===== config.mk =====
export PLATFORM = asap7
export DESIGN_NAME = sec_countdown
export DESIGN_NICKNAME = d
export VERILOG_FILES = /design/src/rtl/sec_countdown.sv
export SDC_FILE = /design/constraint.sdc
export NUM_CORES = 1
export LEC_CHECK = 0
export BUFFER_PORTS_ARGS = -buffer_cell BUFx2_ASAP7_75t_R
export CAP_MARGIN = 20
export CORE_MARGIN = 2.5
export CORE_UTILIZATION = 49
export CORNER = TC
export CTS_BUF_LIST = BUFx4_ASAP7_75t_R BUFx8_ASAP7_75t_R
export DETAILED_ROUTE_END_ITERATION = 10
export PLACE_DENSITY = 0.71
export SETUP_SLACK_MARGIN = 40.0
export SKIP_CTS_REPAIR_TIMING = 1
export SYNTH_ARGS = -nofsm -noshare
export SYNTH_HDL_FRONTEND = slang
export SYNTH_SLANG_ARGS = --single-unit

===== constraint.sdc =====
# times in ps, capacitances in fF
create_clock -name Clk -period 400 [get_ports Clk]
set_clock_uncertainty 15 [all_clocks]
set_input_delay 20 -clock Clk [delete_from_list [all_inputs] [get_ports Clk]]
set_output_delay 20 -clock Clk [all_outputs]
set_load 10 [all_outputs]

===== src/rtl/sec_countdown.sv =====
// rtl/sec_countdown.sv - minutes:seconds down-counter with prescaler, pause/resume and done pulse
module sec_countdown #(
  parameter int CYCLES_PER_SEC = 50_000_000
) (
  input  logic       Clk,
  input  logic       Reset,
  input  logic       Load,
  input  logic [5:0] Min_in,
  input  logic [5:0] Sec_in,
  input  logic       Start,
  input  logic       Pause,
  input  logic       Slt,
  output logic [5:0] Min,
  output logic [5:0] Sec,
  output logic [5:0] Disp,
  output logic       Running,
  output logic       Tick,
  output logic       Done
);

  localparam int PW = (CYCLES_PER_SEC > 1) ? $clog2(CYCLES_PER_SEC) : 1;
  localparam logic [PW-1:0] PRESC_MAX = PW'(CYCLES_PER_SEC - 1);
  localparam logic [5:0] MAX_FIELD = 6'd59;

  typedef enum logic [1:0] {
    ST_IDLE,
    ST_RUN,
    ST_PAUSED,
    ST_EXPIRED
  } state_t;

  state_t          state_q, state_d;
  logic [PW-1:0]   presc_q, presc_d;
  logic [5:0]      min_q, min_d;
  logic [5:0]      sec_q, sec_d;
  logic            tick_q, tick_d;
  logic            done_q, done_d;

  logic [5:0]      min_load, sec_load;
  logic [5:0]      min_dec, sec_dec;
  logic            time_zero, dec_zero, at_wrap;
  logic            do_pause, do_start, do_resume, do_count, do_dec;

  // Saturate load fields to 59 so the count never holds an out-of-range value
  always_comb begin
    min_load = (Min_in > MAX_FIELD) ? MAX_FIELD : Min_in;
    sec_load = (Sec_in > MAX_FIELD) ? MAX_FIELD : Sec_in;
  end

  // One-second-lower time value, borrowing a minute when seconds are at zero
  always_comb begin
    min_dec = min_q;
    sec_dec = sec_q;
    if (sec_q != 6'd0) begin
      sec_dec = sec_q - 6'd1;
    end else if (min_q != 6'd0) begin
      sec_dec = MAX_FIELD;
      min_dec = min_q - 6'd1;
    end
    dec_zero  = (min_dec == 6'd0) && (sec_dec == 6'd0);
    time_zero = (min_q == 6'd0) && (sec_q == 6'd0);
  end

  // Command decode: Load beats Pause beats Start; an asserted Pause also masks Start
  always_comb begin
    at_wrap   = (presc_q == PRESC_MAX);
    do_pause  = !Load && Pause && (state_q == ST_RUN);
    do_start  = !Load && !Pause && Start && (state_q == ST_IDLE) && !time_zero;
    do_resume = !Load && !Pause && Start && (state_q == ST_PAUSED);
    do_count  = !Load && !Pause && (state_q == ST_RUN);
    do_dec    = do_count && at_wrap;
  end

  // Next state: Load always returns to IDLE; reaching 00:00 by decrement expires
  always_comb begin
    state_d = state_q;
    if (Load) begin
      state_d = ST_IDLE;
    end else if (do_pause) begin
      state_d = ST_PAUSED;
    end else if (do_start || do_resume) begin
      state_d = ST_RUN;
    end else if (do_dec && dec_zero) begin
      state_d = ST_EXPIRED;
    end
  end

  // Prescaler advances only while running; pause and resume leave it untouched
  always_comb begin
    presc_d = presc_q;
    if (Load || do_start) begin
      presc_d = '0;
    end else if (do_count) begin
      presc_d = at_wrap ? '0 : presc_q + 1'b1;
    end
  end

  // Time registers: load value, or one second less on a prescaler wrap
  always_comb begin
    min_d = min_q;
    sec_d = sec_q;
    if (Load) begin
      min_d = min_load;
      sec_d = sec_load;
    end else if (do_dec) begin
      min_d = min_dec;
      sec_d = sec_dec;
    end
  end

  // Pulses registered alongside the new count so they line up with it
  always_comb begin
    tick_d = do_dec;
    done_d = do_dec && dec_zero;
  end

  // State and datapath registers with synchronous reset
  always_ff @(posedge Clk) begin
    if (Reset) begin
      state_q <= ST_IDLE;
      presc_q <= '0;
      min_q   <= 6'd0;
      sec_q   <= 6'd0;
      tick_q  <= 1'b0;
      done_q  <= 1'b0;
    end else begin
      state_q <= state_d;
      presc_q <= presc_d;
      min_q   <= min_d;
      sec_q   <= sec_d;
      tick_q  <= tick_d;
      done_q  <= done_d;
    end
  end

  assign Min     = min_q;
  assign Sec     = sec_q;
  assign Disp    = Slt ? min_q : sec_q;
  assign Running = (state_q == ST_RUN);
  assign Tick    = tick_q;
  assign Done    = done_q;

endmodule


===== asap7_excerpts/config.mk =====
# Excerpt of asap7/config.mk
# A value set with ?= is a default, which the design's own settings replace.
export DONT_USE_CELLS          = *x1p*_ASAP7* *xp*_ASAP7*
export DONT_USE_CELLS          += SDF* ICG*
export IO_PLACER_H             ?= M4
export IO_PLACER_V             ?= M5
export PLACE_DENSITY ?= 0.60
export MIN_ROUTING_LAYER       ?= M2
export MIN_CLK_ROUTING_LAYER   ?= M4
export MAX_ROUTING_LAYER       ?= M7

===== asap7_excerpts/tech.lef =====
# Excerpt of asap7/lef/asap7_tech_1x_201209.lef
LAYER M2
  TYPE ROUTING ;
  DIRECTION HORIZONTAL ;
  WIDTH 0.018 ;
  PITCH 0.045 0.036 ;
END M2
LAYER M3
  TYPE ROUTING ;
  DIRECTION VERTICAL ;
  PITCH 0.036 ;
  WIDTH 0.018 ;
END M3
LAYER M4
  TYPE ROUTING ;
  DIRECTION HORIZONTAL ;
  PITCH 0.048 ;
  WIDTH 0.024 ;
END M4
LAYER M5
  TYPE ROUTING ;
  DIRECTION VERTICAL ;
  PITCH 0.048 ;
  WIDTH 0.024 ;
END M5
LAYER M6
  TYPE ROUTING ;
  DIRECTION HORIZONTAL ;
  PITCH 0.064 ;
  WIDTH 0.032 ;
END M6
LAYER M7
  TYPE ROUTING ;
  DIRECTION VERTICAL ;
  PITCH 0.064 ;
  WIDTH 0.032 ;
  TYPE ROUTING ;
  DIRECTION VERTICAL ;
END M7
# Excerpt of asap7/lef/asap7sc7p5t_28_R_1x_220121a.lef
SITE asap7sc7p5t
  CLASS CORE ;
  SIZE 0.054 BY 0.270 ;
END asap7sc7p5t

===== asap7_excerpts/setRC.tcl =====
# Excerpt of asap7/setRC.tcl
# kohm/um and fF/um, for estimates until the routed wires are extracted.
set_layer_rc -layer M2 -resistance 4.62311E-02 -capacitance 1.84542E-01
set_layer_rc -layer M3 -resistance 3.63251E-02 -capacitance 1.53955E-01
set_layer_rc -layer M4 -resistance 2.03083E-02 -capacitance 1.89434E-01
set_layer_rc -layer M5 -resistance 1.93005E-02 -capacitance 1.71593E-01
set_layer_rc -layer M6 -resistance 1.18619E-02 -capacitance 1.76146E-01
set_layer_rc -layer M7 -resistance 1.25311E-02 -capacitance 1.47030E-01
set_wire_rc -signal -resistance 3.23151E-02 -capacitance 1.73323E-01
set_wire_rc -clock -resistance 5.13971E-02 -capacitance 1.44549E-01

===== asap7_excerpts/cells.lib =====
/* Excerpt of the cell library that the flow read, with its values unchanged. It holds, for a
   selection of cell families, the type with the most instances after synthesis of the first run.
   Some cells of the worst setup path after synthesis of the first run are included. Some of that
   path's arcs have their delay table, with only the index points near the path's slews and loads.
   Where several tables fit an arc's edges, the slowest sets its delay; tables that set no delay on
   this path are left out. Units and nominal conditions, the same in each file, are given once.
   Other cells, attributes and tables are omitted. */
/* asap7/lib/NLDM/asap7sc7p5t_INVBUF_RVT_TT_nldm_220122.lib.gz */
library (asap7sc7p5t_INVBUF_RVT_TT_nldm_211120) {
  delay_model : table_lookup;
  capacitive_load_unit (1,ff);
  leakage_power_unit : "1pW";
  time_unit : "1ps";
  voltage_unit : "1V";
  input_threshold_pct_fall : 50;
  input_threshold_pct_rise : 50;
  nom_temperature : 25;
  nom_voltage : 0.7;
  output_threshold_pct_fall : 50;
  output_threshold_pct_rise : 50;
  slew_lower_threshold_pct_fall : 10;
  slew_lower_threshold_pct_rise : 10;
  slew_upper_threshold_pct_fall : 90;
  slew_upper_threshold_pct_rise : 90;
  operating_conditions (PVT_0P7V_25C) {
    process : 1;
    temperature : 25;
    voltage : 0.7;
  }
  lu_table_template (delay_template_7x7_x1) {
    variable_1 : input_net_transition;
    variable_2 : total_output_net_capacitance;
  }
  cell (BUFx3_ASAP7_75t_R) {
    area : 0.08748;
    pin (Y) {
      direction : output;
      function : "A";
      timing () {
        related_pin : "A";
        timing_sense : positive_unate;
        timing_type : combinational;
        cell_fall (delay_template_7x7_x1) {
          index_1 ("20, 40, 80");
          index_2 ("5.76, 11.52, 23.04");
          values ( \
            "27.9728, 34.4761, 47.1618", \
            "34.4179, 41.1153, 53.6814", \
            "43.3931, 50.3196, 63.009" \
          );
        }
      }
    }
    pin (A) {
      direction : input;
      capacitance : 0.62959;
      rise_capacitance : 0.62959;
      fall_capacitance : 0.629566;
    }
  }
  cell (INVx1_ASAP7_75t_R) {
    area : 0.04374;
    leakage_power () {
      value : 51.1588;
    }
    pin (Y) {
      direction : output;
      function : "!A";
    }
    pin (A) {
      direction : input;
      capacitance : 0.619928;
      rise_capacitance : 0.619928;
      fall_capacitance : 0.619647;
    }
  }
}
/* asap7/lib/NLDM/asap7sc7p5t_OA_RVT_TT_nldm_211120.lib.gz */
library (asap7sc7p5t_OA_RVT_TT_nldm_211120) {
  cell (OA21x2_ASAP7_75t_R) {
    area : 0.10206;
    leakage_power () {
      value : 177.822;
    }
    pin (Y) {
      direction : output;
      function : "(A1 * B) + (A2 * B)";
    }
    pin (A1) {
      direction : input;
      capacitance : 0.554684;
      rise_capacitance : 0.547145;
      fall_capacitance : 0.554684;
    }
    pin (A2) {
      direction : input;
      capacitance : 0.584891;
      rise_capacitance : 0.583924;
      fall_capacitance : 0.584891;
    }
    pin (B) {
      direction : input;
      capacitance : 0.572654;
      rise_capacitance : 0.572654;
      fall_capacitance : 0.565111;
    }
  }
}
/* asap7/lib/NLDM/asap7sc7p5t_SEQ_RVT_TT_nldm_220123.lib */
library (asap7sc7p5t_SEQ_RVT_TT_nldm_220123) {
  lu_table_template (delay_template_7x7) {
    variable_1 : input_net_transition;
    variable_2 : total_output_net_capacitance;
  }
  cell (DFFHQNx1_ASAP7_75t_R) {
    area : 0.2916;
    leakage_power () {
      value : 229.737;
    }
    pin (QN) {
      direction : output;
      function : "IQN";
      timing () {
        related_pin : "CLK";
        timing_sense : non_unate;
        timing_type : rising_edge;
        cell_fall (delay_template_7x7) {
          index_1 ("5, 10");
          index_2 ("1.44, 2.88, 5.76");
          values ( \
            "50.6291, 58.9449, 71.3712", \
            "52.3665, 60.6831, 73.1098" \
          );
        }
      }
    }
    pin (CLK) {
      direction : input;
      capacitance : 0.474736;
      rise_capacitance : 0.474467;
      fall_capacitance : 0.474736;
    }
    pin (D) {
      direction : input;
      capacitance : 0.558822;
      rise_capacitance : 0.558822;
      fall_capacitance : 0.555706;
    }
    ff (IQN,IQNN) {
      clocked_on : "CLK";
      next_state : "!D";
    }
  }
}
/* asap7/lib/NLDM/asap7sc7p5t_SIMPLE_RVT_TT_nldm_211120.lib.gz */
library (asap7sc7p5t_SIMPLE_RVT_TT_nldm_211120) {
  lu_table_template (delay_template_7x7_x1) {
    variable_1 : input_net_transition;
    variable_2 : total_output_net_capacitance;
  }
  cell (AND2x4_ASAP7_75t_R) {
    area : 0.1458;
    pin (Y) {
      direction : output;
      function : "(A * B)";
      timing () {
        related_pin : "B";
        timing_sense : positive_unate;
        timing_type : combinational;
        cell_rise (delay_template_7x7_x1) {
          index_1 ("5, 10, 20");
          index_2 ("2.88, 5.76");
          values ( \
            "18.6756, 22.2682", \
            "20.1789, 23.7591", \
            "23.3771, 26.9482" \
          );
        }
      }
    }
    pin (A) {
      direction : input;
      capacitance : 1.02282;
      rise_capacitance : 1.02282;
      fall_capacitance : 1.00014;
    }
    pin (B) {
      direction : input;
      capacitance : 0.986417;
      rise_capacitance : 0.98545;
      fall_capacitance : 0.986417;
    }
  }
  cell (AND3x1_ASAP7_75t_R) {
    area : 0.08748;
    leakage_power () {
      value : 100.76;
    }
    pin (Y) {
      direction : output;
      function : "(A * B * C)";
    }
    pin (A) {
      direction : input;
      capacitance : 0.589755;
      rise_capacitance : 0.589102;
      fall_capacitance : 0.589755;
    }
    pin (B) {
      direction : input;
      capacitance : 0.553015;
      rise_capacitance : 0.553015;
      fall_capacitance : 0.541101;
    }
    pin (C) {
      direction : input;
      capacitance : 0.55229;
      rise_capacitance : 0.55229;
      fall_capacitance : 0.539277;
    }
  }
  cell (NAND2x1_ASAP7_75t_R) {
    area : 0.08748;
    leakage_power () {
      value : 91.2355;
    }
    pin (Y) {
      direction : output;
      function : "(!A) + (!B)";
    }
    pin (A) {
      direction : input;
      capacitance : 0.990183;
      rise_capacitance : 0.990183;
      fall_capacitance : 0.953971;
    }
    pin (B) {
      direction : input;
      capacitance : 0.990331;
      rise_capacitance : 0.988843;
      fall_capacitance : 0.990331;
    }
  }
  cell (OR3x1_ASAP7_75t_R) {
    area : 0.08748;
    pin (Y) {
      direction : output;
      function : "(A) + (B) + (C)";
      timing () {
        related_pin : "B";
        timing_sense : positive_unate;
        timing_type : combinational;
        cell_fall (delay_template_7x7_x1) {
          index_1 ("10, 20, 40");
          index_2 ("1.44, 2.88, 5.76");
          values ( \
            "32.1562, 38.094, 48.3869", \
            "34.5532, 40.4876, 50.7821", \
            "39.0772, 45.0603, 55.3883" \
          );
        }
      }
    }
    pin (A) {
      direction : input;
      capacitance : 0.591509;
      rise_capacitance : 0.591509;
      fall_capacitance : 0.589412;
    }
    pin (B) {
      direction : input;
      capacitance : 0.553062;
      rise_capacitance : 0.541743;
      fall_capacitance : 0.553062;
    }
    pin (C) {
      direction : input;
      capacitance : 0.553348;
      rise_capacitance : 0.540973;
      fall_capacitance : 0.553348;
    }
  }
  cell (OR4x1_ASAP7_75t_R) {
    area : 0.10206;
    pin (Y) {
      direction : output;
      function : "(A) + (B) + (C) + (D)";
      timing () {
        related_pin : "D";
        timing_sense : positive_unate;
        timing_type : combinational;
        cell_fall (delay_template_7x7_x1) {
          index_1 ("20, 40");
          index_2 ("0.72, 1.44, 2.88, 5.76");
          values ( \
            "39.549, 43.6281, 50.2253, 61.2706", \
            "42.9612, 47.0284, 53.5922, 64.6341" \
          );
        }
      }
    }
    pin (A) {
      direction : input;
      capacitance : 0.596175;
      rise_capacitance : 0.596175;
      fall_capacitance : 0.592498;
    }
    pin (B) {
      direction : input;
      capacitance : 0.551855;
      rise_capacitance : 0.541074;
      fall_capacitance : 0.551855;
    }
    pin (C) {
      direction : input;
      capacitance : 0.547777;
      rise_capacitance : 0.537029;
      fall_capacitance : 0.547777;
    }
    pin (D) {
      direction : input;
      capacitance : 0.567232;
      rise_capacitance : 0.554792;
      fall_capacitance : 0.567232;
    }
  }
  cell (OR5x1_ASAP7_75t_R) {
    area : 0.11664;
    pin (Y) {
      direction : output;
      function : "(A) + (B) + (C) + (D) + (E)";
      timing () {
        related_pin : "D";
        timing_sense : positive_unate;
        timing_type : combinational;
        cell_fall (delay_template_7x7_x1) {
          index_1 ("5, 10, 20, 40");
          index_2 ("0.72, 1.44, 2.88, 5.76");
          values ( \
            "44.6908, 49.2115, 56.4954, 68.3549", \
            "45.8259, 50.3696, 57.6235, 69.4994", \
            "47.8468, 52.3726, 59.6515, 71.5095", \
            "51.3961, 55.9351, 63.1926, 75.0521" \
          );
        }
      }
    }
    pin (A) {
      direction : input;
      capacitance : 0.516661;
      rise_capacitance : 0.516661;
      fall_capacitance : 0.515297;
    }
    pin (B) {
      direction : input;
      capacitance : 0.469667;
      rise_capacitance : 0.458156;
      fall_capacitance : 0.469667;
    }
    pin (C) {
      direction : input;
      capacitance : 0.468006;
      rise_capacitance : 0.456165;
      fall_capacitance : 0.468006;
    }
    pin (D) {
      direction : input;
      capacitance : 0.468636;
      rise_capacitance : 0.457041;
      fall_capacitance : 0.468636;
    }
    pin (E) {
      direction : input;
      capacitance : 0.505944;
      rise_capacitance : 0.493509;
      fall_capacitance : 0.505944;
    }
  }
  cell (XOR2x2_ASAP7_75t_R) {
    area : 0.16038;
    pin (Y) {
      direction : output;
      function : "(A * !B) + (!A * B)";
      timing () {
        related_pin : "B";
        timing_sense : negative_unate;
        timing_type : combinational;
        when : "A";
        cell_rise (delay_template_7x7_x1) {
          index_1 ("5, 10, 20, 40");
          index_2 ("1.44, 2.88");
          values ( \
            "32.5345, 36.3248", \
            "34.2749, 38.0655", \
            "37.7394, 41.5295", \
            "43.6157, 47.4716" \
          );
        }
      }
    }
    pin (A) {
      direction : input;
      capacitance : 0.920837;
      rise_capacitance : 0.839147;
      fall_capacitance : 0.920837;
    }
    pin (B) {
      direction : input;
      capacitance : 0.972031;
      rise_capacitance : 0.972031;
      fall_capacitance : 0.964337;
    }
  }
}

== Cells and area after synthesis of the first run, for the excerpt's cell types ==
Cells by type
  DFFHQNx1: number 42, area 12.247 µm²
  INVx1: number 30, area 1.312 µm²
  NAND2x1: number 27, area 2.362 µm²
  AND3x1: number 26, area 2.274 µm²
  OA21x2: number 19, area 1.939 µm²
  OR3x1: number 14, area 1.225 µm²
  OR4x1: number 12, area 1.225 µm²
  XOR2x2: number 6, area 0.962 µm²
  OR5x1: number 3, area 0.350 µm²
  AND2x4: number 1, area 0.146 µm²
  BUFx3: number 1, area 0.087 µm²
  types not in the excerpt (19): number 117, area 11.956 µm²
  total: number 298, area 36.086 µm²

== Worst setup path after synthesis of the first run, arc by arc ==
No wires, ideal clock.
Start of the path
  path type: flip-flop to flip-flop
  clock arrival at the launching flip-flop: 0.0 ps
Arc by arc
  DFFHQNx1: arc CLK->QN, edges rise->fall, slew at the input 0.0 ps, fanout 5, load capacitance 3.60 fF, cell delay 60.3 ps, output arrival 60.3 ps
  OR4x1: arc D->Y, edges fall->fall, slew at the input 39.5 ps, fanout 1, load capacitance 0.47 fF, cell delay 41.5 ps, output arrival 101.7 ps
  OR5x1: arc D->Y, edges fall->fall, slew at the input 12.5 ps, fanout 3, load capacitance 1.73 fF, cell delay 52.3 ps, output arrival 154.1 ps
  BUFx3: arc A->Y, edges fall->fall, slew at the input 23.7 ps, fanout 10, load capacitance 6.81 fF, cell delay 30.4 ps, output arrival 184.4 ps
  OR3x1: arc B->Y, edges fall->fall, slew at the input 20.0 ps, fanout 3, load capacitance 2.08 fF, cell delay 37.2 ps, output arrival 221.6 ps
  OR4x1: arc D->Y, edges fall->fall, slew at the input 21.4 ps, fanout 2, load capacitance 1.51 fF, cell delay 44.2 ps, output arrival 265.8 ps
  XOR2x2: arc B->Y, edges fall->rise, slew at the input 20.0 ps, fanout 1, load capacitance 0.99 fF, cell delay 36.5 ps, output arrival 302.3 ps
  AND2x4: arc B->Y, edges rise->rise, slew at the input 11.2 ps, fanout 1, load capacitance 0.56 fF, cell delay 17.7 ps, output arrival 320.0 ps
At the end point
  arrival time: 320.0 ps
  data required time: 370.1 ps
  setup slack: 50.1 ps

==> impl_table.tex, run 1 <==
\begin{tabular}{lr}
\hline
Metric & Value \\
\hline
\multicolumn{2}{l}{\textbf{STA}} \\
Transition time of the tightest slew-check pin & 93.01 ps \\
Worst slack on hold paths & 2.854 ps \\
Finish-stage setup viols & 0 \\
Post-route fraction of the period consumed by the critical path & 0.8900 \\
Final critical delay including setup and external delays & 356.0 ps \\
Relative slew slack & 0.7093 \\
Unrepaired setup endpoints after global routing & yes \\
Minimum setup slack in the final design & 43.98 ps \\
Setup TNS & 0 ps \\
FMAX & 2809 MHz \\
Number of pins with negative max-slew slack in the final report & 0 \\
Number of hold-slack violations in the final timing report & 0 \\
\multicolumn{2}{l}{\textbf{Clock network}} \\
Root buffer cell & BUFx4\_ASAP7\_75t\_R \\
Clk buf depth & 2 \\
CTS tree & built \\
Clock insertion delay at the later pin of the skew report & 58 ps \\
Number of buffers created by CTS & 5 \\
Total clock sinks & 42 \\
Clock slew at reported path FFs & 26 ps \\
Count of H-tree levels built during CTS & 2 \\
\multicolumn{2}{l}{\textbf{Drt}} \\
DRC violation count after routing & 0 \\
Violation count after the first detailed-routing iteration & 85 \\
Drt via density & 6.682 \\
Routed length per instance & 1.824 um \\
Routed Wire Length & 768 um \\
Post-route ant nets & 0 \\
Vias after detailed routing & 2,813 \\
TritonRoute pass-1 iters & 3 \\
\multicolumn{2}{l}{\textbf{Placed design}} \\
Post-placement setup slack & 19.06 ps \\
Detailed placement HPWL & 604.9 um \\
Routability congestion estimate from global placement & 0.5705 \\
Number of placed cells counting well taps & 395 \\
Port Buffer Count & 38 \\
\multicolumn{2}{l}{\textbf{GRT}} \\
Highest-utilization routing layer at the global route stage & M2 \\
Vias in the first global route & 2,565 \\
Global-route wire length before repair & 1233 um \\
Grt M4 use & 0.01873 \\
Maximum number of pins on one net before global-route repair & 20 \\
Global Route Usage Sum & 0.05067 \\
M3 usage in global routing & 0.09248 \\
Final global-route overflow total & 0 \\
Grt M2 use & 0.1201 \\
\multicolumn{2}{l}{\textbf{Synthesis}} \\
Share of synthesized registers carrying an async set or reset & 0 \\
Count of mapped cells out of synthesis & 298 \\
Main area contributors after synthesis & DFFHQNx1\_ASAP7\_75t\_R, NAND2x1\_ASAP7\_75t\_R, AND3x1\_ASAP7\_75t\_R \\
Synthesized netlist net count & 316 \\
Fraction of synthesized cell area taken by the top area cell type & 0.3394 \\
Unique masters post-synth & 30 \\
Area leader, netlist & DFFHQNx1\_ASAP7\_75t\_R \\
Share of synthesized area occupied by flip-flops and latches & 0.3394 \\
Flip-flop and latch count after synthesis & 42 \\
Cell area after technology mapping & 36.09 um\^{}2 \\
Synthesized area per cell & 0.1211 um\^{}2 \\
Flip-flop cell with the highest count after synthesis & DFFHQNx1\_ASAP7\_75t\_R \\
Number of warnings issued by yosys & 1 \\
\multicolumn{2}{l}{\textbf{Layout}} \\
Layout overhead on the synthesized area & 18.34\% \\
Nets@finish & 376 \\
Number of antenna diodes & 0 \\
Number of standard cells in the final layout excluding fillers & 421 \\
Fraction of layout cells with a size suffix above 1 & 0.4011 \\
\multicolumn{2}{l}{\textbf{Die}} \\
Placeable core region & 71.41 um\^{}2 \\
Std-Cell Rows & 31 \\
Die Footprint & 184.4 um\^{}2 \\
Height of the die & 13.58 um \\
Initial Util & 0.5053 \\
Number of placed I/O pins & 39 \\
Overall die width & 13.58 um \\
\multicolumn{2}{l}{\textbf{Run status}} \\
Run status & finished clean \\
\multicolumn{2}{l}{\textbf{Pwr}} \\
Worst ir drop on vdd & 1662 uV \\
Cell area power density & 6176 nW/um\^{}2 \\
Leakage component of the power & 38.18 nW \\
\multicolumn{2}{l}{\textbf{Hold path}} \\
Worst hold path class & input pin to flip-flop \\
Worst Hold Endpoint & Min[4] \\
Startpoint of the worst hold path & Min\_in[4] \\
Hold-critical path depth & 5 \\
\multicolumn{2}{l}{\textbf{Worst setup path}} \\
Worst r2r dst & presc\_q[15] \\
Required time at the worst-slack endpoint & 432 ps \\
Worst reg2reg path depth & 6 \\
CP Capture Type & flip-flop \\
Critical Path Source Type & flip-flop \\
Arrival time of the worst setup path & 388 ps \\
Flop2flop setup slack & 44 ps \\
Critical Setup Path Class & flip-flop to flip-flop \\
Largest fanout on the critical path & 7 \\
Reg2Reg Launch Point & presc\_q[5] \\
\multicolumn{2}{l}{\textbf{Flow run}} \\
Number of maximum-capacitance constraint violations & 0 \\
\hline
\end{tabular}
==> Yosys cell counts, types with 7 or more instances <==
cell type,instances
AND4x1_ASAP7_75t_R,13
NAND2x1_ASAP7_75t_R,27
BUFx2_ASAP7_75t_R,10
AND3x1_ASAP7_75t_R,26
OR3x1_ASAP7_75t_R,14
AND2x2_ASAP7_75t_R,23
NOR2x1_ASAP7_75t_R,13
DFFHQNx1_ASAP7_75t_R,42
OR2x2_ASAP7_75t_R,11
OA21x2_ASAP7_75t_R,19
OAI21x1_ASAP7_75t_R,8
INVx1_ASAP7_75t_R,30
OR4x1_ASAP7_75t_R,12
AO21x1_ASAP7_75t_R,7
==> per-layer routing <==
layer | wire length, um | vias to the layer above
M7 | 0 | -
M6 | 0 | 0
M5 | 38 | 0
M4 | 70 | 29
M3 | 332 | 141
M2 | 326 | 1487
M1 | - | 1156
==> worst max-delay path by stage <==
stage                from          end  slack (ps)  cells past startpoint
2_1_floorplan  presc_q[0]  presc_q[20]          50                      7
3_3_place_gp   presc_q[0]  presc_q[15]          25                      6
3_5_place_dp   presc_q[3]  presc_q[15]          19                      6
4_1_cts        presc_q[3]  presc_q[15]          20                      6
5_1_grt        presc_q[3]  presc_q[15]          39                      6
6_report       presc_q[5]  presc_q[15]          44                      6
==> critical path, cell delays in order, from the launching register on <==
cell and delay, ps:
DFFHQNx1_ASAP7_75t_R 56, OR4x1_ASAP7_75t_R 40, OR5x2_ASAP7_75t_R 68, OR4x2_ASAP7_75t_R 62
OR4x1_ASAP7_75t_R 47, XOR2x2_ASAP7_75t_R 36, AND2x2_ASAP7_75t_R 19
==> flip-flops by register name, summed over array words and instances (netlist names) <==
name and flops:
Done 1, state_q 2, Sec 6, presc_q 26
Min 6, Tick 1
==> kinds of logic after synthesis <==
kind of cell / Yosys count / synth area share
adders and majority gates: 1 / 0.003636
DFF: 42 / 0.3394
AOI/OAI and AO/OA: 56 / 0.1725
xor gates and xnor gates: 11 / 0.04929
buffers and inverters: 41 / 0.05899
and+or+nand+nor: 147 / 0.3762
==> where the power goes <==
| part | internal, W | switching [W] | total (W) |
|---|---|---|---|
| Clock | 0.0000262 | 0.0000441 | 0.0000703 |
| Combinational | 0.0000257 | 0.0000382 | 0.0000640 |
| Sequential | 0.000126 | 0.00000357 | 0.000129 |
| Total | 0.000178 | 0.0000859 | 0.000264 |
==> metrics by stage <==
| stage | utilization | total power, W | area, um^2 |
|---|---|---|---|
| final | 0.5980 | 0.0002637 | 42.70 |
| after global routing | 0.5980 | 0.0002720 | 42.70 |
| after CTS | 0.5784 | 0.0002625 | 41.31 |
| after detailed placement | 0.5678 | 0.0001966 | 40.55 |
| after global placement | 0.5678 | 0.0001964 | 40.55 |
| after floorplan | - | 0.0001846 | 36.09 |
==> layout make-up <==
type	count	area, um^2
clock buffers	5	0.5103
clock inverters	3	0.2479
fillers	400	28.71
inverters	30	1.312
multi-input cells	215	21.74
flip-flops and latches	42	12.25
well taps	62	1.808
repair buffers	64	4.841
==> layout by cell type, fill, tap and decap left out, types with 2 or more instances in the layout <==
cell type / synthesis / routed
NOR3x1_ASAP7_75t_R: 2 / 2
DFFHQNx1_ASAP7_75t_R: 42 / 42
AO32x1_ASAP7_75t_R: 3 / 3
XOR2x2_ASAP7_75t_R: 6 / 6
OA21x2_ASAP7_75t_R: 19 / 19
OR5x1_ASAP7_75t_R: 3 / 2
OR4x1_ASAP7_75t_R: 12 / 11
BUFx2_ASAP7_75t_R: 10 / 52
NAND2x1_ASAP7_75t_R: 27 / 27
AOI21x1_ASAP7_75t_R: 5 / 5
OAI21x1_ASAP7_75t_R: 8 / 8
OA211x2_ASAP7_75t_R: 5 / 5
AO22x1_ASAP7_75t_R: 6 / 6
BUFx4_ASAP7_75t_R: 0 / 5
OR3x1_ASAP7_75t_R: 14 / 14
OR2x2_ASAP7_75t_R: 11 / 11
AND5x1_ASAP7_75t_R: 2 / 2
INVx1_ASAP7_75t_R: 30 / 30
AND2x2_ASAP7_75t_R: 23 / 23
XNOR2x2_ASAP7_75t_R: 4 / 4
BUFx3_ASAP7_75t_R: 1 / 12
AND3x1_ASAP7_75t_R: 26 / 26
AND4x1_ASAP7_75t_R: 13 / 13
AO21x1_ASAP7_75t_R: 7 / 7
NOR2x1_ASAP7_75t_R: 13 / 13
(Power assumes the default switching activity.)
==> inputs of run 2 (changes only) <==
--- a/config.mk
+++ b/config.mk
@@ -7,6 +7,7 @@
 export LEC_CHECK = 0
 export BUFFER_PORTS_ARGS = -buffer_cell BUFx2_ASAP7_75t_R
 export CAP_MARGIN = 20
+export CORE_ASPECT_RATIO = 1.5
 export CORE_MARGIN = 2.5
 export CORE_UTILIZATION = 49
 export CORNER = TC
==> run 2 against run 1 <==
  * Critical path depth did not move
  * Critical endpoint unchanged
  * Total power grew 2.3%
  * Global-route usage increased by 0.087 points
  * Critical path type unchanged
==> impl_table.tex, run 2 (same netlist as run 1, synthesis figures left out) <==
\begin{tabular}{lr}
\hline
Metric & Value \\
\hline
\multicolumn{2}{l}{\textbf{Pwr}} \\
Worst ir drop on vdd & 1702 uV (+2.4\%) \\
Seq pwr share & 0.480 (-0.011) \\
Leakage component of the power & 38.05 nW (-0.35\%) \\
Combinational group share of total power & 0.238 (-0.005) \\
Relative contribution of the clock network to total power & 0.281 (+0.014) \\
Sw power & 0.00008205 W (-4.5\%) \\
Cell Int Power & 0.0001878 W (+5.6\%) \\
Cell area power density & 6261 nW/um\^{}2 (+1.4\%) \\
Switch share & 0.3041 (-0.02158) \\
\multicolumn{2}{l}{\textbf{GRT}} \\
M3 usage in global routing & 0.1166 (+0.02407) \\
Global Route Usage Sum & 0.05153 (+0.0008682) \\
Vias in the first global route & 2,591 (+1.0\%) \\
Maximum number of pins on one net before global-route repair & 20 (unchanged) \\
Global-route wire length before repair & 1263 um (+2.4\%) \\
Grt M2 use & 0.09864 (-0.02143) \\
Highest-utilization routing layer at the global route stage & M3 \\
Grt M4 use & 0.01492 (-0.003812) \\
Final global-route overflow total & 0 (unchanged) \\
\multicolumn{2}{l}{\textbf{Worst setup path}} \\
CP max stage cell & DFFHQNx1\_ASAP7\_75t\_R \\
Worst r2r dst & presc\_q[15] \\
Critical Path Source Type & flip-flop \\
Critical path's largest stage delay & 65 ps (-3 ps) \\
Worst Setup EP & presc\_q[15] \\
Reg2Reg Launch Point & presc\_q[1] \\
Source of the critical timing path & presc\_q[1] \\
Largest fanout on the critical path & 7 (unchanged) \\
CP Capture Type & flip-flop \\
Worst reg2reg path depth & 6 (unchanged) \\
Required time at the worst-slack endpoint & 431 ps (about the same) \\
Arrival time of the worst setup path & 385 ps (-3 ps) \\
Sequence of cells on the critical path & OR4x1 > OR5x1 > OR4x2 > OR4x1 > XOR2x2 > AND2x2 \\
Cell with the most instances on the worst path & OR4x1\_ASAP7\_75t\_R \\
Critical Setup Path Class & flip-flop to flip-flop \\
Flop2flop setup slack & 45 ps (about the same) \\
\multicolumn{2}{l}{\textbf{Clock network}} \\
CTS tree & built \\
Count of H-tree levels built during CTS & 2 (unchanged) \\
Number of buffers created by CTS & 5 (unchanged) \\
Clock insertion delay at the later pin of the skew report & 57 ps (about the same) \\
Clk buf depth & 2 (unchanged) \\
Clock slew at reported path FFs & 25 ps (about the same) \\
Root buffer cell & BUFx4\_ASAP7\_75t\_R \\
Total clock sinks & 42 (unchanged) \\
\multicolumn{2}{l}{\textbf{Placed design}} \\
Detailed placement HPWL & 637 um (+5.3\%) \\
Port Buffer Count & 38 (unchanged) \\
Instance area at placement & 40.78 um\^{}2 (+0.58\%) \\
Routability congestion estimate from global placement & 0.5915 (+3.7\%) \\
Post-placement setup slack & 32.42 ps (+13.36 ps) \\
\multicolumn{2}{l}{\textbf{STA}} \\
Number of hold-slack violations in the final timing report & 0 (unchanged) \\
Minimum setup slack in the final design & 45.42 ps (+1.441 ps) \\
Unrepaired setup endpoints after global routing & no \\
Relative slew slack & 0.6901 (-0.01919) \\
Transition time of the tightest slew-check pin & 99.15 ps (+6.140 ps) \\
FMAX & 2820 MHz (+0.41\%) \\
Finish-stage setup viols & 0 (unchanged) \\
Setup TNS & 0 ps (unchanged) \\
Post-route fraction of the period consumed by the critical path & 0.8864 (-0.003603) \\
Number of pins with negative max-slew slack in the final report & 0 (unchanged) \\
Final critical delay including setup and external delays & 354.6 ps (-1.441 ps) \\
\multicolumn{2}{l}{\textbf{Die}} \\
Initial Util & 0.5049 (about the same) \\
Number of placed I/O pins & 39 (unchanged) \\
Overall die width & 12.01 um (-12\%) \\
Die Footprint & 186.2 um\^{}2 (+0.95\%) \\
Placeable core region & 71.47 um\^{}2 (about the same) \\
Std-Cell Rows & 38 (+23\%) \\
Height of the die & 15.51 um (+14\%) \\
\multicolumn{2}{l}{\textbf{Layout}} \\
Layout overhead on the synthesized area & 19.43\% \\
Fraction of layout cells with a size suffix above 1 & 0.3966 (-0.004466) \\
Nets@finish & 375 (-0.27\%) \\
Leading cell type in the layout, fill and taps excluded & BUFx2\_ASAP7\_75t\_R \\
Biggest register & presc\_q \\
Max FFs per register & 26 (unchanged) \\
Number of antenna diodes & 0 (unchanged) \\
Top library cells by usage in the layout, fill and taps aside & BUFx2\_ASAP7\_75t\_R, DFFHQNx1\_ASAP7\_75t\_R, INVx1\_ASAP7\_75t\_R, NAND2x1\_ASAP7\_75t\_R, AND3x1\_ASAP7\_75t\_R \\
Final Cell Area & 43.10 um\^{}2 (+0.92\%) \\
\multicolumn{2}{l}{\textbf{Run status}} \\
Run status & finished clean \\
\multicolumn{2}{l}{\textbf{Drt}} \\
Post-route ant nets & 0 (unchanged) \\
Routed length per instance & 1.869 um (+2.4\%) \\
Vias after detailed routing & 2,808 (-0.18\%) \\
Violation count after the first detailed-routing iteration & 95 (+12\%) \\
Drt via density & 6.470 (-3.2\%) \\
DRC violation count after routing & 0 (unchanged) \\
TritonRoute pass-1 iters & 4 (+1) \\
Routed Wire Length & 811 um (+5.6\%) \\
\multicolumn{2}{l}{\textbf{Flow run}} \\
Number of maximum-capacitance constraint violations & 0 (unchanged) \\
\multicolumn{2}{l}{\textbf{Hold path}} \\
Worst hold path class & input pin to flip-flop \\
Hold-critical path depth & 5 (unchanged) \\
\hline
\end{tabular}
run 2: cell types whose count changed in the layout (fill, tap and decap cells not counted):
cell,delta
INVx4_ASAP7_75t_R,-1
BUFx8_ASAP7_75t_R,+1
BUFx3_ASAP7_75t_R,-1
OR5x1_ASAP7_75t_R,+1
BUFx4_ASAP7_75t_R,+1
OR5x2_ASAP7_75t_R,-1
INVx5_ASAP7_75t_R,-1
run 2: per-stage QoR:
step	total power, W	cells	util	hold slack [ps]
global placement	0.0001967	407	0.5706	24.04
CTS	0.0002686	415	0.5824	-40.94
detailed placement	0.0001969	407	0.5706	24.28
finish	0.0002698	434	0.6030	3.996
floorplan	0.0001846	298	-	-0.2909
global route	0.0002772	434	0.6030	1.517
run 2: power groups by stage:
stage	Combinational (W)	Clock, W	Sequential (W)
6_report	0.0000643	0.0000759	0.000130
5_1_grt	0.0000670	0.0000805	0.000130
4_1_cts	0.0000622	0.0000768	0.000130
3_5_place_dp	0.0000621	0	0.000135
3_3_place_gp	0.0000619	0	0.000135
2_1_floorplan	0.0000511	0	0.000134
run 2: metal layers:
metal  vias to the layer above  routed length, um
M1                        1154                  -
M2                        1526                300
M3                         109                443
M4                          19                 43
M5                           0                 24
M6                           0                  0
M7                           -                  0
run 2: worst max-delay path, delay by kind of cell (launching register included):
kind	cells	cell delay [ps]
DFF	1	65
and+or+nand+nor	5	228
xor gates and xnor gates	1	35
run 2: area by class of cell:
| class | instances | area (um^2) |
|---|---|---|
| clock buffers | 7 | 0.7873 |
| multi-input cells | 215 | 21.72 |
| fillers | 395 | 28.37 |
| clock inverters | 1 | 0.05832 |
| well taps | 76 | 2.216 |
| inverters | 30 | 1.312 |
| flip-flops and latches | 42 | 12.25 |
| repair buffers | 63 | 4.753 |
run 2: worst min-delay path by stage:
stage | slack [ps] | start | endpoint
after floorplan | -0.3 | Reset | Min[4]
after global placement | 24 | Reset | Min[4]
after detailed placement | 24 | Reset | Min[4]
after CTS | -41 | Reset | Min[4]
after global routing | 2 | Min_in[4] | Min[4]
final | 4 | Min_in[4] | Min[4]
==> inputs of run 3 (changes only) <==
--- a/config.mk
+++ b/config.mk
@@ -5,15 +5,16 @@
 export SDC_FILE = /design/constraint.sdc
 export NUM_CORES = 1
 export LEC_CHECK = 0
+export ABC_AREA = 1
 export BUFFER_PORTS_ARGS = -buffer_cell BUFx2_ASAP7_75t_R
 export CAP_MARGIN = 20
 export CORE_ASPECT_RATIO = 1.5
 export CORE_MARGIN = 2.5
-export CORE_UTILIZATION = 49
+export CORE_UTILIZATION = 58
 export CORNER = TC
 export CTS_BUF_LIST = BUFx4_ASAP7_75t_R BUFx8_ASAP7_75t_R
 export DETAILED_ROUTE_END_ITERATION = 10
-export PLACE_DENSITY = 0.71
+export PLACE_DENSITY = 0.81
 export SETUP_SLACK_MARGIN = 40.0
 export SKIP_CTS_REPAIR_TIMING = 1
 export SYNTH_ARGS = -nofsm -noshare
==> run 3 against run 2 <==
  * Core utilization grew 9.7 points
  * Worst setup slack better by 3.2 ps
  * Area after synthesis grew 9.7%
  * Global-route usage up 0.47 points
  * Count of clock-buffer cells in the layout is 2 lower
  * Routed wire length is 1.7% higher
  * Register-to-register slack gained 3 ps
  * Largest cell class unchanged
  * Highest routed layer unchanged
==> impl_table.tex, run 3 <==
\begin{tabular}{lr}
\hline
Metric & Value \\
\hline
\multicolumn{2}{l}{\textbf{Pwr}} \\
Leakage component of the power & 37.90 nW (-0.40\%) \\
Power consumption & 0.0002653 W (-1.7\%) \\
Cell Int Power & 0.0001757 W (-6.4\%) \\
Combinational group share of total power & 0.260 (+0.022) \\
Relative contribution of the clock network to total power & 0.254 (-0.027) \\
Switch share & 0.3376 (+0.03353) \\
Sw power & 0.00008957 W (+9.2\%) \\
Cell area power density & 5823 nW/um\^{}2 (-7.0\%) \\
Seq pwr share & 0.486 (+0.006) \\
Worst ir drop on vdd & 1660 uV (-2.5\%) \\
\multicolumn{2}{l}{\textbf{Placed design}} \\
Number of placed cells counting well taps & 448 (+10\%) \\
Detailed placement HPWL & 675.9 um (+6.1\%) \\
Port Buffer Count & 38 (unchanged) \\
Routability congestion estimate from global placement & 0.5823 (-1.6\%) \\
\multicolumn{2}{l}{\textbf{Layout}} \\
Leading cell type in the layout, fill and taps excluded & INVx1\_ASAP7\_75t\_R \\
Number of standard cells in the final layout excluding fillers & 468 (+7.8\%) \\
Nets@finish & 413 (+10\%) \\
Utilization of the core after routing & 0.7000 (+0.09703) \\
Fillers & 383 (-3.0\%) \\
Fraction of layout cells with a size suffix above 1 & 0.3131 (-0.08352) \\
Layout overhead on the synthesized area & 15.06\% \\
Biggest register & presc\_q \\
Top library cells by usage in the layout, fill and taps aside & INVx1\_ASAP7\_75t\_R, BUFx2\_ASAP7\_75t\_R, DFFHQNx1\_ASAP7\_75t\_R, NOR2x1\_ASAP7\_75t\_R, NAND2x1\_ASAP7\_75t\_R \\
Number of antenna diodes & 0 (unchanged) \\
Max FFs per register & 26 (unchanged) \\
\multicolumn{2}{l}{\textbf{Worst setup path}} \\
Worst Setup EP & presc\_q[13] \\
Largest fanout on the critical path & 12 (+5) \\
Reg2Reg Launch Point & Sec[0] \\
Critical Path Source Type & flip-flop \\
CP max stage cell & DFFHQNx2\_ASAP7\_75t\_R \\
Critical Setup Path Class & flip-flop to flip-flop \\
Required time at the worst-slack endpoint & 438 ps (+7 ps) \\
Critical path's largest stage delay & 79 ps (+14 ps) \\
Flop2flop setup slack & 49 ps (+3 ps) \\
Worst reg2reg path depth & 8 (+2) \\
Sequence of cells on the critical path & NAND2x2 > NOR2x2 > NAND2x2 > NOR2x2 > OA21x2 > INVx3 > NOR2x2 > OA211x2 \\
CP Capture Type & flip-flop \\
Worst r2r dst & presc\_q[13] \\
Arrival time of the worst setup path & 389 ps (+4 ps) \\
Cell with the most instances on the worst path & NOR2x2\_ASAP7\_75t\_R \\
Source of the critical timing path & Sec[0] \\
\multicolumn{2}{l}{\textbf{GRT}} \\
Final global-route overflow total & 0 (unchanged) \\
Maximum number of pins on one net before global-route repair & 19 (-5.0\%) \\
Vias in the first global route & 2,813 (+8.6\%) \\
Global Route Usage Sum & 0.05620 (+0.004670) \\
Global-route wire length before repair & 1296 um (+2.6\%) \\
\multicolumn{2}{l}{\textbf{STA}} \\
Final critical delay including setup and external delays & 351.4 ps (-3.204 ps) \\
Post-route fraction of the period consumed by the critical path & 0.8784 (-0.008010) \\
Finish-stage setup viols & 0 (unchanged) \\
Number of pins with negative max-slew slack in the final report & 0 (unchanged) \\
Relative slew slack & 0.7376 (+0.04741) \\
Unrepaired setup endpoints after global routing & no \\
Transition time of the tightest slew-check pin & 83.98 ps (-15.17 ps) \\
Number of hold-slack violations in the final timing report & 0 (unchanged) \\
Setup TNS & 0 ps (unchanged) \\
Worst slack on hold paths & 1.116 ps (-2.880 ps) \\
FMAX & 2846 MHz (+0.91\%) \\
\multicolumn{2}{l}{\textbf{Synthesis}} \\
Unique masters post-synth & 31 (+3.3\%) \\
Compound-cell area share of the yosys netlist & 0.2183 (+0.04581) \\
Main area contributors after synthesis & DFFHQNx1\_ASAP7\_75t\_R, NOR2x1\_ASAP7\_75t\_R, NAND2x1\_ASAP7\_75t\_R \\
Largest family of logic cells by synthesized area & simple AND/OR/NAND/NOR gates \\
Number of warnings issued by yosys & 1 (unchanged) \\
Flip-flop cell with the highest count after synthesis & DFFHQNx1\_ASAP7\_75t\_R \\
Synthesized area per cell & 0.1151 um\^{}2 (-4.9\%) \\
Most common cell in the netlist & INVx1\_ASAP7\_75t\_R \\
Share of synthesized area occupied by flip-flops and latches & 0.3093 (-0.03012) \\
Flip-flop and latch count after synthesis & 42 (unchanged) \\
Simple-gate share of the synthesized area & 0.3752 (-0.0009775) \\
Area leader, netlist & DFFHQNx1\_ASAP7\_75t\_R \\
Share of synthesized registers carrying an async set or reset & 0 (unchanged) \\
Parity-gate share of the synthesized area counting xor and xnor cells & 0.01620 (-0.03309) \\
Synthesized netlist net count & 362 (+15\%) \\
Cell area after technology mapping & 39.60 um\^{}2 (+9.7\%) \\
Count of mapped cells out of synthesis & 344 (+15\%) \\
Post-synthesis adder-cell area fraction & 0 (-0.003636) \\
Commonest cells in the synthesized netlist & INVx1\_ASAP7\_75t\_R, DFFHQNx1\_ASAP7\_75t\_R, NOR2x1\_ASAP7\_75t\_R \\
Fraction of synthesized cell area taken by the top area cell type & 0.3093 (-0.03012) \\
\multicolumn{2}{l}{\textbf{Clock network}} \\
Total clock sinks & 42 (unchanged) \\
Clock slew at reported path FFs & 25 ps (about the same) \\
Count of H-tree levels built during CTS & 2 (unchanged) \\
CTS tree & built \\
Root buffer cell & BUFx4\_ASAP7\_75t\_R \\
Number of buffers created by CTS & 5 (unchanged) \\
Clk buf depth & 2 (unchanged) \\
Clock insertion delay at the later pin of the skew report & 58 ps (about the same) \\
\multicolumn{2}{l}{\textbf{Die}} \\
Overall die width & 11.75 um (-2.2\%) \\
Die Footprint & 177.6 um\^{}2 (-4.6\%) \\
Height of the die & 15.12 um (-2.5\%) \\
Std-Cell Rows & 36 (-5.3\%) \\
Initial Util & 0.6084 (+0.1035) \\
Placeable core region & 65.09 um\^{}2 (-8.9\%) \\
Number of placed I/O pins & 39 (unchanged) \\
\multicolumn{2}{l}{\textbf{Run status}} \\
Run status & finished clean \\
\multicolumn{2}{l}{\textbf{Drt}} \\
Routed length per instance & 1.763 um (-5.7\%) \\
Vias after detailed routing & 2,931 (+4.4\%) \\
Violation count after the first detailed-routing iteration & 69 (-27\%) \\
DRC violation count after routing & 0 (unchanged) \\
TritonRoute pass-1 iters & 2 (-2) \\
Drt via density & 6.263 (-3.2\%) \\
Routed Wire Length & 825 um (+1.7\%) \\
Post-route ant nets & 0 (unchanged) \\
\multicolumn{2}{l}{\textbf{Flow run}} \\
Number of maximum-capacitance constraint violations & 0 (unchanged) \\
\multicolumn{2}{l}{\textbf{Hold path}} \\
Worst hold path class & input pin to flip-flop \\
\hline
\end{tabular}
[run 3: cell count changes in the layout (fill, tap and decap cells not counted), moves of 7 or more]
cell                 previous run  this run
AND4x1_ASAP7_75t_R             13         4
NAND3x1_ASAP7_75t_R             0         7
INVx1_ASAP7_75t_R              30        53
OR4x1_ASAP7_75t_R              11         2
OR3x1_ASAP7_75t_R              14         5
OR2x2_ASAP7_75t_R              11         2
BUFx3_ASAP7_75t_R              11         3
NOR2x1_ASAP7_75t_R             13        40
NAND2x1_ASAP7_75t_R            27        38
AO21x1_ASAP7_75t_R              7        22
[run 3: cell families after synthesis]
| family | Yosys count |
|---|---|
| AO/OA/AOI/OAI | 79 |
| buffers and inverters | 64 |
| AND/OR/NAND/NOR | 155 |
| XOR/XNOR | 4 |
| flip-flops | 42 |
[run 3: stage by stage]
step / setup slack (ps) / cell area (um^2)
finish: 48.63 / 45.56
global placement: 52.89 / 43.94
floorplan: 79.91 / 39.60
CTS: 41.29 / 44.64
detailed placement: 46.26 / 43.94
global route: 40.38 / 45.56
[run 3: final cells by class]
class	instances	area (um^2)	area share
clock buffer	5	0.5103	0.01120
clock inverter	3	0.1895	0.004160
inverter	57	2.595	0.05696
multi-input combinational	238	24.14	0.5299
sequential	42	12.26	0.2691
tap	72	2.100	0.04608
timing repair buffer	51	3.762	0.08256
[run 3: critical path, delay by kind of cell (launching register included)]
| family | cells | cell delay (ps) |
|---|---|---|
| buf+inv | 1 | 25 |
| simple gates | 5 | 133 |
| compound gates | 2 | 88 |
| flops | 1 | 79 |
[run 3: per-layer routing]
metal / wire length (um) / part of all wire / GRT usage
M7: 0 / 0 / 0
M4: 45 / 0.055 / 0.01520
M3: 462 / 0.56 / 0.1320
M6: 0 / 0 / 0
M2: 275 / 0.33 / 0.09784
M5: 40 / 0.048 / 0.02446
[run 3: power by group through the flow]
stage / clock network [W] / registers [W] / logic [W]
CTS: 0.0000683 / 0.000129 / 0.0000668
global placement: 0 / 0.000134 / 0.0000663
global route: 0.0000722 / 0.000129 / 0.0000716
detailed placement: 0 / 0.000134 / 0.0000666
finish: 0.0000674 / 0.000129 / 0.0000689
floorplan: 0 / 0.000134 / 0.0000558
[run 3: how the worst min path moves through the flow]
stage	cells past startpoint	endpoint	slack [ps]	start
finish	5	Sec[0]	1	Sec_in[0]
global placement	2	Sec[3]	28	Reset
detailed placement	2	Sec[3]	28	Reset
global route	4	Min[2]	1	Min_in[2]
floorplan	1	Sec[3]	-0.3	Reset
CTS	2	Sec[3]	-37	Reset
